<file path="src/rtl/ccff_chain_loader_pkg.sv">
// Shared types and defaults for the configuration-chain loader.
package ccff_chain_loader_pkg;

  localparam int DEFAULT_CHAIN_LEN = 64;
  localparam int DEFAULT_WORD_W    = 8;

  typedef logic [1:0] ccff_state_t;

  localparam ccff_state_t ST_IDLE  = 2'd0;
  localparam ccff_state_t ST_LOAD  = 2'd1;
  localparam ccff_state_t ST_SHIFT = 2'd2;
  localparam ccff_state_t ST_DONE  = 2'd3;

endpackage

</file>
<file path="src/rtl/ccff_word_piso.sv">
// Parallel-load, MSB-first shift register; count_o reports bits shifted out since the last load.
module ccff_word_piso #(
  parameter int WORD_W = 8,
  localparam int CNT_W = $clog2(WORD_W + 1)
) (
  input  logic              clk,
  input  logic              srst,
  input  logic              load_i,
  input  logic              shift_i,
  input  logic [WORD_W-1:0] data_i,
  output logic              msb_o,
  output logic [CNT_W-1:0]  count_o
);

  logic [WORD_W-1:0] sr_q, sr_d;
  logic [CNT_W-1:0]  cnt_q, cnt_d;

  always_comb begin
    sr_d  = sr_q;
    cnt_d = cnt_q;
    if (load_i) begin
      sr_d  = data_i;
      cnt_d = '0;
    end else if (shift_i) begin
      sr_d  = sr_q << 1;
      cnt_d = cnt_q + CNT_W'(1);
    end
  end

  always_ff @(posedge clk) begin
    if (srst) begin
      sr_q  <= '0;
      cnt_q <= '0;
    end else begin
      sr_q  <= sr_d;
      cnt_q <= cnt_d;
    end
  end

  assign msb_o   = sr_q[WORD_W-1];
  assign count_o = cnt_q;

endmodule

</file>
<file path="src/rtl/ccff_chain_loader.sv">
// Streams bitstream words MSB-first into a CHAIN_LEN-stage p_ccff chain.
// Optional tail readback is built when CCFF_CHAIN_LOADER_READBACK_EN is defined.
module ccff_chain_loader
  import ccff_chain_loader_pkg::*;
#(
  parameter int CHAIN_LEN = DEFAULT_CHAIN_LEN,
  parameter int WORD_W    = DEFAULT_WORD_W
) (
  input  logic              prog_clk,
  input  logic              prog_reset,
  input  logic              start,
  input  logic [WORD_W-1:0] wr_data,
  input  logic              wr_valid,
  output logic              wr_ready,
  output logic              ccff_head,
  output logic              ccff_shift_en,
  input  logic              ccff_tail,
  output logic              busy,
  output logic              done
`ifdef CCFF_CHAIN_LOADER_READBACK_EN
  ,
  output logic [WORD_W-1:0] rd_data,
  output logic              rd_valid
`endif
);

  localparam int BC_W = $clog2(CHAIN_LEN + 1);
  localparam int PC_W = $clog2(WORD_W + 1);

  ccff_state_t     state_q, state_d;
  logic [BC_W-1:0] bits_q, bits_d;

  logic            piso_msb;
  logic [PC_W-1:0] piso_cnt;
  logic            handshake;
  logic            chain_end;
  logic            word_end;

  assign handshake = (state_q == ST_LOAD) && wr_valid;
  assign chain_end = (bits_q == BC_W'(CHAIN_LEN - 1));
  // A word ends at its last bit or at the chain's last bit, whichever comes first.
  assign word_end  = (piso_cnt == PC_W'(WORD_W - 1)) || chain_end;

  ccff_word_piso #(.WORD_W(WORD_W)) u_piso (
    .clk     (prog_clk),
    .srst    (prog_reset),
    .load_i  (handshake),
    .shift_i (ccff_shift_en),
    .data_i  (wr_data),
    .msb_o   (piso_msb),
    .count_o (piso_cnt)
  );

  always_comb begin
    state_d = state_q;
    bits_d  = bits_q;
    case (state_q)
      ST_IDLE: begin
        if (start) begin
          state_d = ST_LOAD;
          bits_d  = '0;
        end
      end
      ST_LOAD: begin
        if (wr_valid) state_d = ST_SHIFT;
      end
      ST_SHIFT: begin
        bits_d = bits_q + BC_W'(1);
        if (word_end) state_d = chain_end ? ST_DONE : ST_LOAD;
      end
      ST_DONE: state_d = ST_IDLE;
      default: state_d = ST_IDLE;
    endcase
  end

  always_ff @(posedge prog_clk) begin
    if (prog_reset) begin
      state_q <= ST_IDLE;
      bits_q  <= '0;
    end else begin
      state_q <= state_d;
      bits_q  <= bits_d;
    end
  end

  assign wr_ready      = (state_q == ST_LOAD);
  assign ccff_shift_en = (state_q == ST_SHIFT);
  assign ccff_head     = ccff_shift_en & piso_msb;
  assign busy          = (state_q != ST_IDLE);
  assign done          = (state_q == ST_DONE);

`ifdef CCFF_CHAIN_LOADER_READBACK_EN
  logic [WORD_W-1:0] cap_q, cap_d;
  logic [WORD_W-1:0] rd_data_q, rd_data_d;
  logic              rd_valid_q, rd_valid_d;

  // Capture position tracks the outgoing word's bit count, so words stay left-aligned.
  always_comb begin
    cap_d      = cap_q;
    rd_data_d  = rd_data_q;
    rd_valid_d = 1'b0;
    if (ccff_shift_en) begin
      cap_d = cap_q | (WORD_W'(ccff_tail) << (WORD_W - 1 - 32'(piso_cnt)));
      if (word_end) begin
        rd_data_d  = cap_d;
        rd_valid_d = 1'b1;
        cap_d      = '0;
      end
    end
  end

  always_ff @(posedge prog_clk) begin
    if (prog_reset) begin
      cap_q      <= '0;
      rd_data_q  <= '0;
      rd_valid_q <= 1'b0;
    end else begin
      cap_q      <= cap_d;
      rd_data_q  <= rd_data_d;
      rd_valid_q <= rd_valid_d;
    end
  end

  assign rd_data  = rd_data_q;
  assign rd_valid = rd_valid_q;
`else
  logic unused_tail;
  assign unused_tail = ccff_tail;
`endif

endmodule

</file>
<file path="config.mk">
export PLATFORM = asap7
export DESIGN_NAME = ccff_chain_loader
export DESIGN_NICKNAME = d
export VERILOG_FILES = /design/src/rtl/ccff_chain_loader_pkg.sv /design/src/rtl/ccff_word_piso.sv /design/src/rtl/ccff_chain_loader.sv
export SDC_FILE = /design/constraint.sdc
export NUM_CORES = 1
export LEC_CHECK = 0
export BUFFER_PORTS_ARGS = -buffer_cell BUFx2_ASAP7_75t_R
export CORE_AREA = 1 1 9.4 9.6
export CORNER = TC
export DETAILED_ROUTE_END_ITERATION = 8
export DIE_AREA = 0 0 10.4 10.6
export GPL_ROUTABILITY_DRIVEN = 0
export SYNTH_ARGS = -nofsm -noshare
export SYNTH_HDL_FRONTEND = slang
export SYNTH_SLANG_ARGS = --single-unit
</file>
<file path="constraint.sdc">
# times in ps, capacitances in fF
create_clock -name prog_clk -period 310 [get_ports prog_clk]
set_input_delay 46.5 -clock prog_clk [delete_from_list [all_inputs] [get_ports prog_clk]]
set_output_delay 46.5 -clock prog_clk [all_outputs]
set_load 3 [all_outputs]
</file>
; Word-level counts from Yosys, hierarchy flattened
; Cells that the tools add are included.
[word_totals]
word_cells = 33
reg_bits = 21
in_bits = 13
[classes]
n_reduce_logical = 9
mux = 9
n_bitwise = 1
eq_ne = 8
n_addsub = 2
[op_table]
columns = cell, count
row1 = two-way mux 8 bit, 2
row2 = case mux 7 bit (2 select lines), 1
row3 = two-way mux 2 bit, 4
row4 = case mux 2 bit (4 select lines), 1
row5 = adder 7 x 1 -> 7 bit (second input constant), 1
row6 = == test 7 x 6 -> 1 bit (second input constant), 1
row7 = two-way mux 7 bit, 1
row8 = nonzero test 2 bit, 3
row9 = adder 4 x 1 -> 4 bit (second input constant), 1
row10 = == test 2 bit (second input constant), 2
row11 = == test 4 x 3 -> 1 bit (second input constant), 1
row12 = != test 2 bit (second input constant), 2
row13 = AND reduction 3 bit, 1
row14 = == test 2 x 1 -> 1 bit (second input constant), 1
row15 = logical NOT 2 bit, 1
row16 = != test 2 x 1 -> 1 bit (second input constant), 1
row17 = AND reduction 2 bit, 1
row18 = OR reduction 2 bit, 1
row19 = bitwise AND 1 bit, 1
row20 = logical AND 1 bit, 1
row21 = logical OR 1 bit, 1

; Depth between registers and ports, before layout
; Gate-level depths: netlist (run 1).
[depth]
ltp_word = 4
mapped_depth = 7
depth_no_buf = 5

; Hierarchy
; Synthesis (run 1) repeated with hierarchy kept, for this count alone.
[unflattened]
cells_unflattened = 139
area_unflattened_um2 = 17.161
[modules_own_cells]
columns = mod, seq_area_each_um2, cells_per_inst, n_inst, area_per_inst_um2
row1 = ccff_word_piso, 3.499, 68, 1, 8.777
row2 = ccff_chain_loader, 2.624, 71, 1, 8.384

; Least setup slack after synthesis (run 1)
; OpenSTA, ideal clock, no wires.
[synth_timing]
path_kind = register to register
start = register bits_q[1]
end = register state_q[1]
setup_time_ps = 20.1
stages_incl_launch_ff = 5
synth_period_minus_slack_ps = 213.1
required_time_ps = 289.9
arrival_time_ps = 193.0
n_path_buf = 0
setup_slack_ps = 96.9
cell_sequence = DFFHQNx1 OR4x1 OR3x1 AOI21x1 OA211x2
[synth_between]
elab_chain_len = 4
[synth_rtl]
columns = item, line_no
row1 = from (decl), ccff_chain_loader.sv:31  ; logic [BC_W-1:0] bits_q, bits_d;
row2 = from (signal assigned), ccff_chain_loader.sv:82  ; bits_q <= bits_d;
row3 = == test 7 x 6 -> 1 bit (*), ccff_chain_loader.sv:40  ; assign chain_end = (bits_q == BC_W'(CHAIN_LEN - 1));
row4 = two-way mux 2 bit / logical OR 1 bit (equally long branches), "ccff_chain_loader.sv:69, ccff_chain_loader.sv:42"
row5 = two-way mux 2 bit / != test 2 x 1 -> 1 bit (equally long branches), -
row6 = case mux 2 bit (4 select lines) / AND reduction 3 bit (equally long branches), -
row7 = to (signal assigned), ccff_chain_loader.sv:81  ; state_q <= state_d;
row8 = to (decl), ccff_chain_loader.sv:30  ; ccff_state_t state_q, state_d;
; Every way passes the cells marked *; elsewhere a longest branch is shown, timed or not. The select of a mux whose other input is x is not followed.
; A chain may end at the register's enable or synchronous reset.

; Worst setup path after layout (run 1)
[layout_timing]
start = register state_q[0]
end = output ccff_shift_en
[layout_between]
elab_chain_len = 1
[layout_rtl]
columns = item, line_no
row1 = == test 2 bit, ccff_chain_loader.sv:87  ; assign ccff_shift_en = (state_q == ST_SHIFT);
row2 = to (decl), ccff_chain_loader.sv:16  ; output logic ccff_shift_en,
; No other way between the ends.

==> results of run 1 <==
-- report_power, final --
group          internal [mW]  total, mW  leakage [nW]  switching, mW
combinational         0.0135     0.0325          11.0         0.0190
clock                 0.0132     0.0381         0.273         0.0248
sequential            0.0839     0.0867          4.68        0.00279
-- state kept, by name, summed over array words and instances (netlist names) --
register        count
u_piso.count_o      4
bits_q              7
state_q             2
u_piso.sr_q         8
-- critical path, cell delays in order, from the launching register on --
cell and delay (ps):
DFFHQNx2 82, NAND2x2 38, INVx4 31, BUFx2 37
-- cell type report --
class / instances / area [µm²] / area share
clock buffer: 4 / 0.292 / 0.0150
timing repair buffer: 20 / 1.52 / 0.0780
sequential: 21 / 6.14 / 0.316
inverter: 18 / 0.875 / 0.0450
tap: 62 / 1.81 / 0.0930
multi-input combinational: 83 / 8.82 / 0.454
-- kinds of logic after synthesis --
kind of cell | synth area share
simple gates | 0.232
buf+inv | 0.122
xor+xnor | 0.0189
compound gates | 0.267
flops | 0.360
-- per-stage QoR --
stage               cells   util  worst slack (ps)  total power [mW]  instance area, µm²
global placement      201  0.270              51.5             0.121                18.9
finish                208  0.278              21.2             0.157                19.4
floorplan             130      -              96.9             0.120                17.0
detailed placement    201  0.270              51.3             0.121                18.9
CTS                   205  0.274              4.03             0.157                19.2
global route          208  0.278              10.3             0.163                19.4
-- timing repair --
action                                  CTS  global route
endpoints found under the setup margin    1             1
setup buffers                             0             3
pin swaps                                 0             0
gates resized for setup                   1             0
-- layout by cell type, fill, tap and decap left out, drive strengths merged, types with 3 or more instances in the layout --
| master | n |
|---|---|
| AO21 | 5 |
| AOI21 | 12 |
| OR4 | 3 |
| NAND2 | 7 |
| INV | 18 |
| DFFHQN | 21 |
| OR3 | 13 |
| AND2 | 3 |
| OAI21 | 3 |
| NOR2 | 8 |
| AND3 | 5 |
| OA21 | 6 |
| AOI22 | 7 |
| BUF | 24 |
-- per-layer routing --
metal,wire length [µm],GRT usage,part of all wire
M2,111,0.0682,0.39
M4,13,0.00835,0.046
M7,0,0,0
M5,17,0.0204,0.060
M6,0,0,0
M3,139,0.0708,0.49
-- path summary, 6_finish.rpt --
path	cells past startpoint	to	startpoint	slack (ps)
setup / recovery	3	ccff_shift_en	state_q[0]	21
hold / removal	3	u_piso.sr_q[3]	wr_data[3]	16
setup reg to reg	5	u_piso.count_o[2]	state_q[0]	65
hold reg to reg	1	bits_q[4]	bits_q[4]	57
==> impl_table.tex, run 1 <==
\begin{tabular}{lr}
\hline
Metric & Value \\
\hline
\multicolumn{2}{l}{\textbf{Yosys}} \\
\quad Top cells by area in the synthesized netlist & DFFHQNx1 36\%, AOI21x1 8.2\%, OR3x1 6.7\%, AOI22x1 6.0\%, INVx1 4.1\% \\
\quad Post-Synthesis Cell Area & 17.0 µm² \\
\quad Sequential element share of the synthesized area & 0.360 \\
\quad Synth warn & 1 \\
\quad Number of cells produced by synthesis & 130 \\
\quad Flop and latch count out of synthesis & 21 \\
\quad Ys flop type & DFFHQNx1 \\
\quad Share of Yosys cell area claimed by the top area cell type & 0.360 \\
\quad Post-synthesis net count & 143 \\
\quad Count of cell types in the netlist & 28 \\
\quad Post-synth top area cell & DFFHQNx1 \\
\quad Synthesized area divided by synthesized cell count & 0.131 µm² \\
\quad Synth top cells by count & 21 x DFFHQNx1, 16 x INVx1, 13 x OR3x1, 12 x AOI21x1, 8 x NOR2x1 \\
\quad Dominant cell by count in the synthesized netlist & DFFHQNx1 \\
\quad Asr flop ratio synth & 0 \\
\multicolumn{2}{l}{\textbf{Timing}} \\
\quad Worst-Margin Slew & 84.9 ps \\
\quad Setup repair after global routing missed its margin & false \\
\quad Max Clock Freq & 3460 MHz \\
\quad Portion of the clock cycle consumed by the worst path in the final layout & 0.932 \\
\quad Total Neg Setup Slack & 0 ps \\
\quad Worst hold slack after final layout & 15.8 ps \\
\quad Minimum period implied by the final worst setup slack & 289 ps \\
\quad Setup-violating endpoint count in the final report & 0 \\
\quad Final setup skew & 3.88 ps \\
\quad Relative max-transition margin & 0.735 \\
\quad Number of hold-slack violations in the final timing report & 0 \\
\quad Max Slew Vio Count & 0 \\
\multicolumn{2}{l}{\textbf{Detailed routing}} \\
\quad Drt wl/cell & 1.36 µm \\
\quad Wire length after detailed routing & 282 µm \\
\quad Mean number of vias per cell & 5.55 \\
\quad Total number of vias & 1,155 \\
\quad Total iterations of the first detailed-routing run & 2 \\
\quad Post-detailed-route DRC marker count & 0 \\
\quad Number of DRC violations after detailed-routing iteration 0 & 12 \\
\quad Post-route antenna net violation count & 0 \\
\multicolumn{2}{l}{\textbf{Layout}} \\
\quad Layout cell share with drive strength beyond 1 & 0.301 \\
\quad Nets & 160 \\
\quad Diode insertion count for antenna repair & 0 \\
\quad Area Growth Syn to Fin & 14.3\% \\
\quad Count of filler cells inserted in the layout & 321 \\
\multicolumn{2}{l}{\textbf{CTS}} \\
\quad Clock transition at the register clock pins on the worst setup and hold paths after CTS & 37 ps \\
\quad TritonCTS Sinks & 21 \\
\quad Hold-fix buffer count after cts & 0 \\
\quad Master cell of the clock root buffer & BUFx2 \\
\quad Maximum clock insertion buffer count & 2 \\
\quad Clock insertion delay at the later pin of the skew report & 47 ps \\
\quad Clock tree from TritonCTS & done \\
\quad TritonCTS buffer count & 3 \\
\quad Depth of the CTS H-tree & 1 \\
\multicolumn{2}{l}{\textbf{Setup path}} \\
\quad CP Data Arrival Time & 242 ps \\
\quad Required time worst endpoint & 264 ps \\
\quad Worst setup SP type & flip-flop \\
\quad Crit Path Max Fanout & 22 \\
\quad Kind of end point of the critical path & primary output \\
\quad Critical path start-end classification & flip-flop to primary output \\
\multicolumn{2}{l}{\textbf{Pwr}} \\
\quad Peak VDD IR & 0.00154 V \\
\quad Cell Pwr Density & 8080 nW/µm² \\
\quad Leakage power & 16.0 nW \\
\multicolumn{2}{l}{\textbf{Floorplanning}} \\
\quad Io pins & 18 \\
\quad Height of the die & 10.6 µm \\
\quad Number of standard-cell rows in the floorplan & 31 \\
\quad Area of the placeable core & 70.1 µm² \\
\quad Starting Density & 0.243 \\
\quad Die span in x & 10.4 µm \\
\quad Overall die area & 110 µm² \\
\multicolumn{2}{l}{\textbf{Global route}} \\
\quad Maximum number of pins on one net before global-route repair & 23 \\
\quad First-pass GRT wire length & 483 µm \\
\quad Aggregate global-route resource usage & 0.0344 \\
\quad Overflow left after global routing & 0 \\
\quad Vias in the first global route & 1,135 \\
\multicolumn{2}{l}{\textbf{Placed design}} \\
\quad Port Buf Inserts & 16 \\
\quad Post-detailed-placement half-perimeter wirelength & 198 µm \\
\multicolumn{2}{l}{\textbf{Outcome}} \\
\quad Run status & finished clean \\
\multicolumn{2}{l}{\textbf{Hold path}} \\
\quad Worst hold path type & primary input to flip-flop \\
\multicolumn{2}{l}{\textbf{Run}} \\
\quad Max-cap check violation count & 0 \\
\hline
\end{tabular}
Note: power is estimated with default switching activity, not from simulation.
==> inputs of run 2 (changes only) <==
--- a/config.mk
+++ b/config.mk
@@ -6,10 +6,10 @@
 export NUM_CORES = 1
 export LEC_CHECK = 0
 export BUFFER_PORTS_ARGS = -buffer_cell BUFx2_ASAP7_75t_R
-export CORE_AREA = 1 1 9.4 9.6
+export CORE_AREA = 1 1 12.8 7.2
 export CORNER = TC
 export DETAILED_ROUTE_END_ITERATION = 8
-export DIE_AREA = 0 0 10.4 10.6
+export DIE_AREA = 0 0 13.8 8.2
 export GPL_ROUTABILITY_DRIVEN = 0
 export SYNTH_ARGS = -nofsm -noshare
 export SYNTH_HDL_FRONTEND = slang
==> run 2 against run 1 <==
Compared with the run above: critical path depth stayed put; clock-buffer cell count stayed put; hold slack worse by 1.0 ps; core utilization is 0.51 points lower; first-iteration DRC count is 92% higher; sequential share of layout area is 0.65 points higher; largest cell class unchanged; flip-flop and latch count stayed put; global-route usage is 0.083 points lower; critical endpoint unchanged.
==> impl_table.tex, run 2 (same netlist as run 1, synthesis figures left out) <==
\begin{tabular}{lr}
\hline
Metric & Value \\
\hline
\multicolumn{2}{l}{\textbf{Outcome}} \\
\quad Run status & finished clean \\
\multicolumn{2}{l}{\textbf{Hold path}} \\
\quad Number of instances on the worst hold path & 3 \\
\quad Worst hold path type & primary input to flip-flop \\
\multicolumn{2}{l}{\textbf{Setup path}} \\
\quad Required time worst endpoint & 264 ps \\
\quad Worst setup SP type & flip-flop \\
\quad CP Data Arrival Time & 248 ps \\
\quad CP max stage cell & DFFHQNx2 \\
\quad Count of cell instances traversed by the critical path & 3 \\
\quad Critical path buffer and inverter count & 2 \\
\quad Kind of end point of the critical path & primary output \\
\quad Largest stage delay on the critical path & 87 ps \\
\quad Logic depth of the worst register-to-register path & 4 \\
\quad Largest delay contributor family on the critical path & flip-flops \\
\quad Critical path start-end classification & flip-flop to primary output \\
\quad Crit Path Max Fanout & 22 \\
\quad Worst-path cell chain & NAND2x2, INVx4, BUFx2 \\
\multicolumn{2}{l}{\textbf{Layout}} \\
\quad Top register by number of flip-flops & u\_piso.sr\_q \\
\quad Most used cells in the layout excluding fill and tap cells & 20 x DFFHQNx1, 16 x INVx1, 16 x BUFx2, 13 x OR3x1, 12 x AOI21x1 \\
\quad Nets & 159 \\
\quad Diode insertion count for antenna repair & 0 \\
\quad Number of flip-flops in the largest register & 8 \\
\quad Most common library cell in the layout ignoring fill and taps & DFFHQNx1 \\
\quad Area Growth Syn to Fin & 12.0\% \\
\quad Final Util & 0.273 \\
\quad Layout cell share with drive strength beyond 1 & 0.297 \\
\multicolumn{2}{l}{\textbf{Detailed routing}} \\
\quad Drt wl/cell & 1.54 µm \\
\quad Total number of vias & 1,159 \\
\quad Number of DRC violations after detailed-routing iteration 0 & 23 \\
\quad Mean number of vias per cell & 6.13 \\
\quad Post-route antenna net violation count & 0 \\
\quad Wire length after detailed routing & 292 µm \\
\quad Post-detailed-route DRC marker count & 0 \\
\quad Total iterations of the first detailed-routing run & 2 \\
\multicolumn{2}{l}{\textbf{Global route}} \\
\quad Aggregate global-route resource usage & 0.0336 \\
\quad First-pass GRT wire length & 487 µm \\
\quad Vias in the first global route & 1,078 \\
\quad Overflow left after global routing & 0 \\
\quad Maximum number of pins on one net before global-route repair & 23 \\
\multicolumn{2}{l}{\textbf{Pwr}} \\
\quad Peak VDD IR & 0.00235 V \\
\quad Leakage power & 16.4 nW \\
\quad Cell Pwr Density & 9150 nW/µm² \\
\multicolumn{2}{l}{\textbf{Timing}} \\
\quad Setup-violating endpoint count in the final report & 0 \\
\quad Total Neg Setup Slack & 0 ps \\
\quad Final setup skew & 2.81 ps \\
\quad Max Slew Vio Count & 0 \\
\quad Relative max-transition margin & 0.744 \\
\quad Number of hold-slack violations in the final timing report & 0 \\
\quad Max Clock Freq & 3400 MHz \\
\quad Worst hold slack after final layout & 14.7 ps \\
\quad Portion of the clock cycle consumed by the worst path in the final layout & 0.950 \\
\quad Worst-Margin Slew & 82.0 ps \\
\quad Minimum period implied by the final worst setup slack & 294 ps \\
\quad Setup repair after global routing missed its margin & false \\
\multicolumn{2}{l}{\textbf{CTS}} \\
\quad Master cell of the clock root buffer & BUFx4 \\
\quad Depth of the CTS H-tree & 1 \\
\quad Clock insertion delay at the later pin of the skew report & 53 ps \\
\quad Hold-fix buffer count after cts & 0 \\
\quad TritonCTS Sinks & 21 \\
\quad TritonCTS buffer count & 3 \\
\quad Clock transition at the register clock pins on the worst setup and hold paths after CTS & 24 ps \\
\quad Clock tree from TritonCTS & done \\
\quad Maximum clock insertion buffer count & 2 \\
\multicolumn{2}{l}{\textbf{Floorplanning}} \\
\quad Die span in x & 13.8 µm \\
\quad Number of standard-cell rows in the floorplan & 22 \\
\quad Starting Density & 0.243 \\
\quad Height of the die & 8.20 µm \\
\quad Overall die area & 113 µm² \\
\quad Area of the placeable core & 69.9 µm² \\
\quad Io pins & 18 \\
\multicolumn{2}{l}{\textbf{Placed design}} \\
\quad Port Buf Inserts & 16 \\
\quad Post-detailed-placement half-perimeter wirelength & 219 µm \\
\multicolumn{2}{l}{\textbf{Run}} \\
\quad Max-cap check violation count & 0 \\
\hline
\end{tabular}
-- run 2: changes by cell type in the layout (fill, tap and decap cells not counted) --
cell	before	now
BUFx2	20	16
BUFx4	0	3
BUFx10	0	1
BUFx3	4	3
-- run 2: area by class of cell --
type	instances	area (µm²)
clock buffer	4	0.510
multi-input combinational	83	8.82
fill	321	50.9
tap	44	1.28
inverter	18	0.875
sequential	21	6.14
timing repair buffer	19	1.43
-- run 2: stage by stage --
step	std cells	setup slack [ps]	power, mW	cell area [µm²]
after global routing	189	10.3	0.180	19.1
after detailed placement	183	51.8	0.121	18.4
after CTS	187	6.15	0.175	18.9
after global placement	183	53.9	0.121	18.4
after floorplan	130	96.9	0.120	17.0
final	189	15.6	0.174	19.1
-- run 2: path summary, 6_finish.rpt --
| kind | slack (ps) | end | startpoint |
|---|---|---|---|
| worst max-delay path | 16 | ccff_shift_en | state_q[0] |
| worst min-delay path | 15 | u_piso.sr_q[5] | wr_data[5] |
| worst max register to register | 75 | u_piso.count_o[0] | state_q[0] |
| worst min register to register | 57 | bits_q[4] | bits_q[4] |
-- run 2: tightest hold or removal path, cell delays in order --
cell     delay (ps)
BUFx2            16
AOI22x1          11
AOI21x1          10
-- run 2: what timing repair did --
| action | CTS | global route |
|---|---|---|
| resized for setup | 1 | 0 |
| setup endpoints to repair | 1 | 1 |
| setup buffers | 0 | 2 |
| pin swaps | 0 | 1 |
-- run 2: where the power goes --
part | internal, mW | switching [mW]
clock | 0.0311 | 0.0251
sequential | 0.0841 | 0.00337
combinational | 0.0125 | 0.0181
total | 0.128 | 0.0466
-- run 2: per-layer routing --
layer  vias to the layer above  wire length (µm)  global-route usage
M1                         478                 -                   -
M2                         621               150              0.0869
M3                          46               109              0.0517
M4                          14                19              0.0169
M5                           0                13             0.00985
M6                           0                 0                   0
M7                           -                 0                   0
==> inputs of run 3 (changes only) <==
--- a/config.mk
+++ b/config.mk
@@ -6,11 +6,13 @@
 export NUM_CORES = 1
 export LEC_CHECK = 0
 export BUFFER_PORTS_ARGS = -buffer_cell BUFx2_ASAP7_75t_R
+export CAP_MARGIN = 0
 export CORE_AREA = 1 1 12.8 7.2
 export CORNER = TC
 export DETAILED_ROUTE_END_ITERATION = 8
 export DIE_AREA = 0 0 13.8 8.2
 export GPL_ROUTABILITY_DRIVEN = 0
+export PLACE_DENSITY_LB_ADDON = 0.3
 export SYNTH_ARGS = -nofsm -noshare
 export SYNTH_HDL_FRONTEND = slang
 export SYNTH_SLANG_ARGS = --single-unit
==> run 3 against run 2 <==
Compared with the run above: flip-flop and latch count stayed put; highest routed layer unchanged; fmax is 1.2% higher; global-route usage is 0.14 points lower; critical endpoint unchanged; total power is 6.2% lower; setup slack better by 3.6 ps; sequential share of layout area is 0.074 points lower; core utilization is 0.062 points higher; critical path depth stayed put.
==> impl_table.tex, run 3 (same netlist as run 1, synthesis figures left out) <==
\begin{tabular}{lr}
\hline
Metric & Value \\
\hline
\multicolumn{2}{l}{\textbf{Outcome}} \\
\quad Run status & finished clean \\
\multicolumn{2}{l}{\textbf{CTS}} \\
\quad Depth of the CTS H-tree & 1 \\
\quad Clock tree from TritonCTS & done \\
\quad Clock insertion delay at the later pin of the skew report & 52 ps \\
\quad Clock transition at the register clock pins on the worst setup and hold paths after CTS & 23 ps \\
\quad Master cell of the clock root buffer & BUFx4 \\
\quad TritonCTS buffer count & 3 \\
\quad TritonCTS Sinks & 21 \\
\quad Maximum clock insertion buffer count & 2 \\
\multicolumn{2}{l}{\textbf{Floorplanning}} \\
\quad Area of the placeable core & 69.9 µm² \\
\quad Die span in x & 13.8 µm \\
\quad Overall die area & 113 µm² \\
\quad Number of standard-cell rows in the floorplan & 22 \\
\quad Io pins & 18 \\
\quad Height of the die & 8.20 µm \\
\quad Starting Density & 0.243 \\
\multicolumn{2}{l}{\textbf{Timing}} \\
\quad Number of hold-slack violations in the final timing report & 0 \\
\quad Worst-Margin Slew & 79.7 ps \\
\quad Minimum period implied by the final worst setup slack & 291 ps \\
\quad Setup repair after global routing missed its margin & false \\
\quad Final setup skew & 2.03 ps \\
\quad Max Slew Vio Count & 0 \\
\quad Setup-violating endpoint count in the final report & 0 \\
\quad Total Neg Setup Slack & 0 ps \\
\quad Relative max-transition margin & 0.751 \\
\quad Worst hold slack after final layout & 16.1 ps \\
\quad Portion of the clock cycle consumed by the worst path in the final layout & 0.938 \\
\quad Max Clock Freq & 3440 MHz \\
\multicolumn{2}{l}{\textbf{Global route}} \\
\quad Busiest layer in global routing & M2 \\
\quad Aggregate global-route resource usage & 0.0321 \\
\quad Maximum number of pins on one net before global-route repair & 23 \\
\quad Vias in the first global route & 1,025 \\
\quad First-pass GRT wire length & 465 µm \\
\quad Global-route M3 utilization & 0.0497 \\
\quad M4 Track Usage GR & 0.0121 \\
\quad Fraction of M2 tracks used by global routing & 0.0826 \\
\quad Overflow left after global routing & 0 \\
\multicolumn{2}{l}{\textbf{Layout}} \\
\quad Most common library cell in the layout ignoring fill and taps & DFFHQNx1 \\
\quad Layout cell share with drive strength beyond 1 & 0.306 \\
\quad Most used cells in the layout excluding fill and tap cells & 20 x DFFHQNx1, 17 x BUFx2, 16 x INVx1, 13 x OR3x1, 12 x AOI21x1 \\
\quad Diode insertion count for antenna repair & 0 \\
\quad Top register by number of flip-flops & u\_piso.sr\_q \\
\quad Area Growth Syn to Fin & 12.3\% \\
\quad Number of flip-flops in the largest register & 8 \\
\quad Nets & 161 \\
\multicolumn{2}{l}{\textbf{Setup path}} \\
\quad Launch point of the worst reg-to-reg path & state\_q[0] \\
\quad Critical path endpoint & ccff\_shift\_en \\
\quad Worst R2R End & u\_piso.count\_o[2] \\
\quad Launching element of the worst setup path & state\_q[0] \\
\quad Required time worst endpoint & 264 ps \\
\quad Logic depth of the worst register-to-register path & 4 \\
\quad Worst setup SP type & flip-flop \\
\quad Critical path start-end classification & flip-flop to primary output \\
\quad Reg-to-reg setup timing slack & 73 ps \\
\quad Crit Path Max Fanout & 22 \\
\quad CP Data Arrival Time & 244 ps \\
\quad Kind of end point of the critical path & primary output \\
\multicolumn{2}{l}{\textbf{Detailed routing}} \\
\quad Total number of vias & 1,145 \\
\quad Post-detailed-route DRC marker count & 0 \\
\quad Wire length after detailed routing & 291 µm \\
\quad Post-route antenna net violation count & 0 \\
\quad Total iterations of the first detailed-routing run & 2 \\
\quad Number of DRC violations after detailed-routing iteration 0 & 32 \\
\quad Mean number of vias per cell & 5.99 \\
\quad Drt wl/cell & 1.52 µm \\
\multicolumn{2}{l}{\textbf{Hold path}} \\
\quad Start point of the worst min-delay path & wr\_data[2] \\
\quad Worst hold path type & primary input to flip-flop \\
\multicolumn{2}{l}{\textbf{Placed design}} \\
\quad Post-detailed-placement half-perimeter wirelength & 209 µm \\
\quad Port Buf Inserts & 16 \\
\multicolumn{2}{l}{\textbf{Pwr}} \\
\quad Leakage power & 16.4 nW \\
\quad Cell Pwr Density & 8560 nW/µm² \\
\quad Peak VDD IR & 0.00251 V \\
\multicolumn{2}{l}{\textbf{Run}} \\
\quad Max-cap check violation count & 0 \\
\hline
\end{tabular}
## run 3: cell types whose count changed in the layout (fill, tap and decap cells not counted)
| cell | change |
|---|---|
| BUFx3 | +2 |
| BUFx10 | -1 |
| BUFx2 | +1 |
## run 3: how the worst min path moves through the flow
stage | end | slack (ps) | cells after the start
6_report | u_piso.sr_q[2] | 16 | 3
5_1_grt | u_piso.sr_q[2] | 14 | 3
4_1_cts | u_piso.sr_q[5] | 15 | 3
3_5_place_dp | bits_q[4] | 59 | 1
3_3_place_gp | bits_q[4] | 58 | 1
2_1_floorplan | bits_q[4] | 54 | 1
## run 3: cell type report
type                            count  area [µm²]
Clock buffer                        4       0.379
Tap cell                           44        1.28
Sequential cell                    21        6.14
Fill cell                         307        50.8
Inverter                           18       0.875
Timing Repair Buffer               21        1.60
Multi-Input combinational cell     83        8.82
## run 3: power by group
part | internal (mW) | switching, mW
clock | 0.0208 | 0.0238
combinational | 0.0130 | 0.0184
sequential | 0.0842 | 0.00338
total | 0.118 | 0.0456
## run 3: critical path, cell delays in order, from the launching register on
cell and delay, ps:
DFFHQNx2 87, NAND2x2 35, INVx4 30, BUFx2 35
## run 3: repair_timing
item,4_1_cts,5_1_grt
gates cloned,0,0
resized for setup,1,0
pin swaps,0,1
endpoints found under the setup margin,1,1
hold buffers,0,0
setup buffers,0,3
## run 3: per-stage QoR
| step | cell area [µm²] | cells | utilization | power, mW | setup WS (ps) |
|---|---|---|---|---|---|
| 2_1_floorplan | 17.0 | 130 | - | 0.120 | 96.9 |
| 5_1_grt | 19.1 | 191 | 0.273 | 0.170 | 9.64 |
| 4_1_cts | 18.8 | 188 | 0.269 | 0.164 | 5.89 |
| 6_report | 19.1 | 191 | 0.273 | 0.164 | 19.2 |
| 3_5_place_dp | 18.4 | 184 | 0.264 | 0.121 | 52.1 |
| 3_3_place_gp | 18.4 | 184 | 0.264 | 0.122 | 52.1 |
## run 3: metal layers
metal,vias up,routed length (µm)
M5,0,17
M4,16,13
M3,43,118
M7,-,0
M1,482,-
M2,604,141
M6,0,0
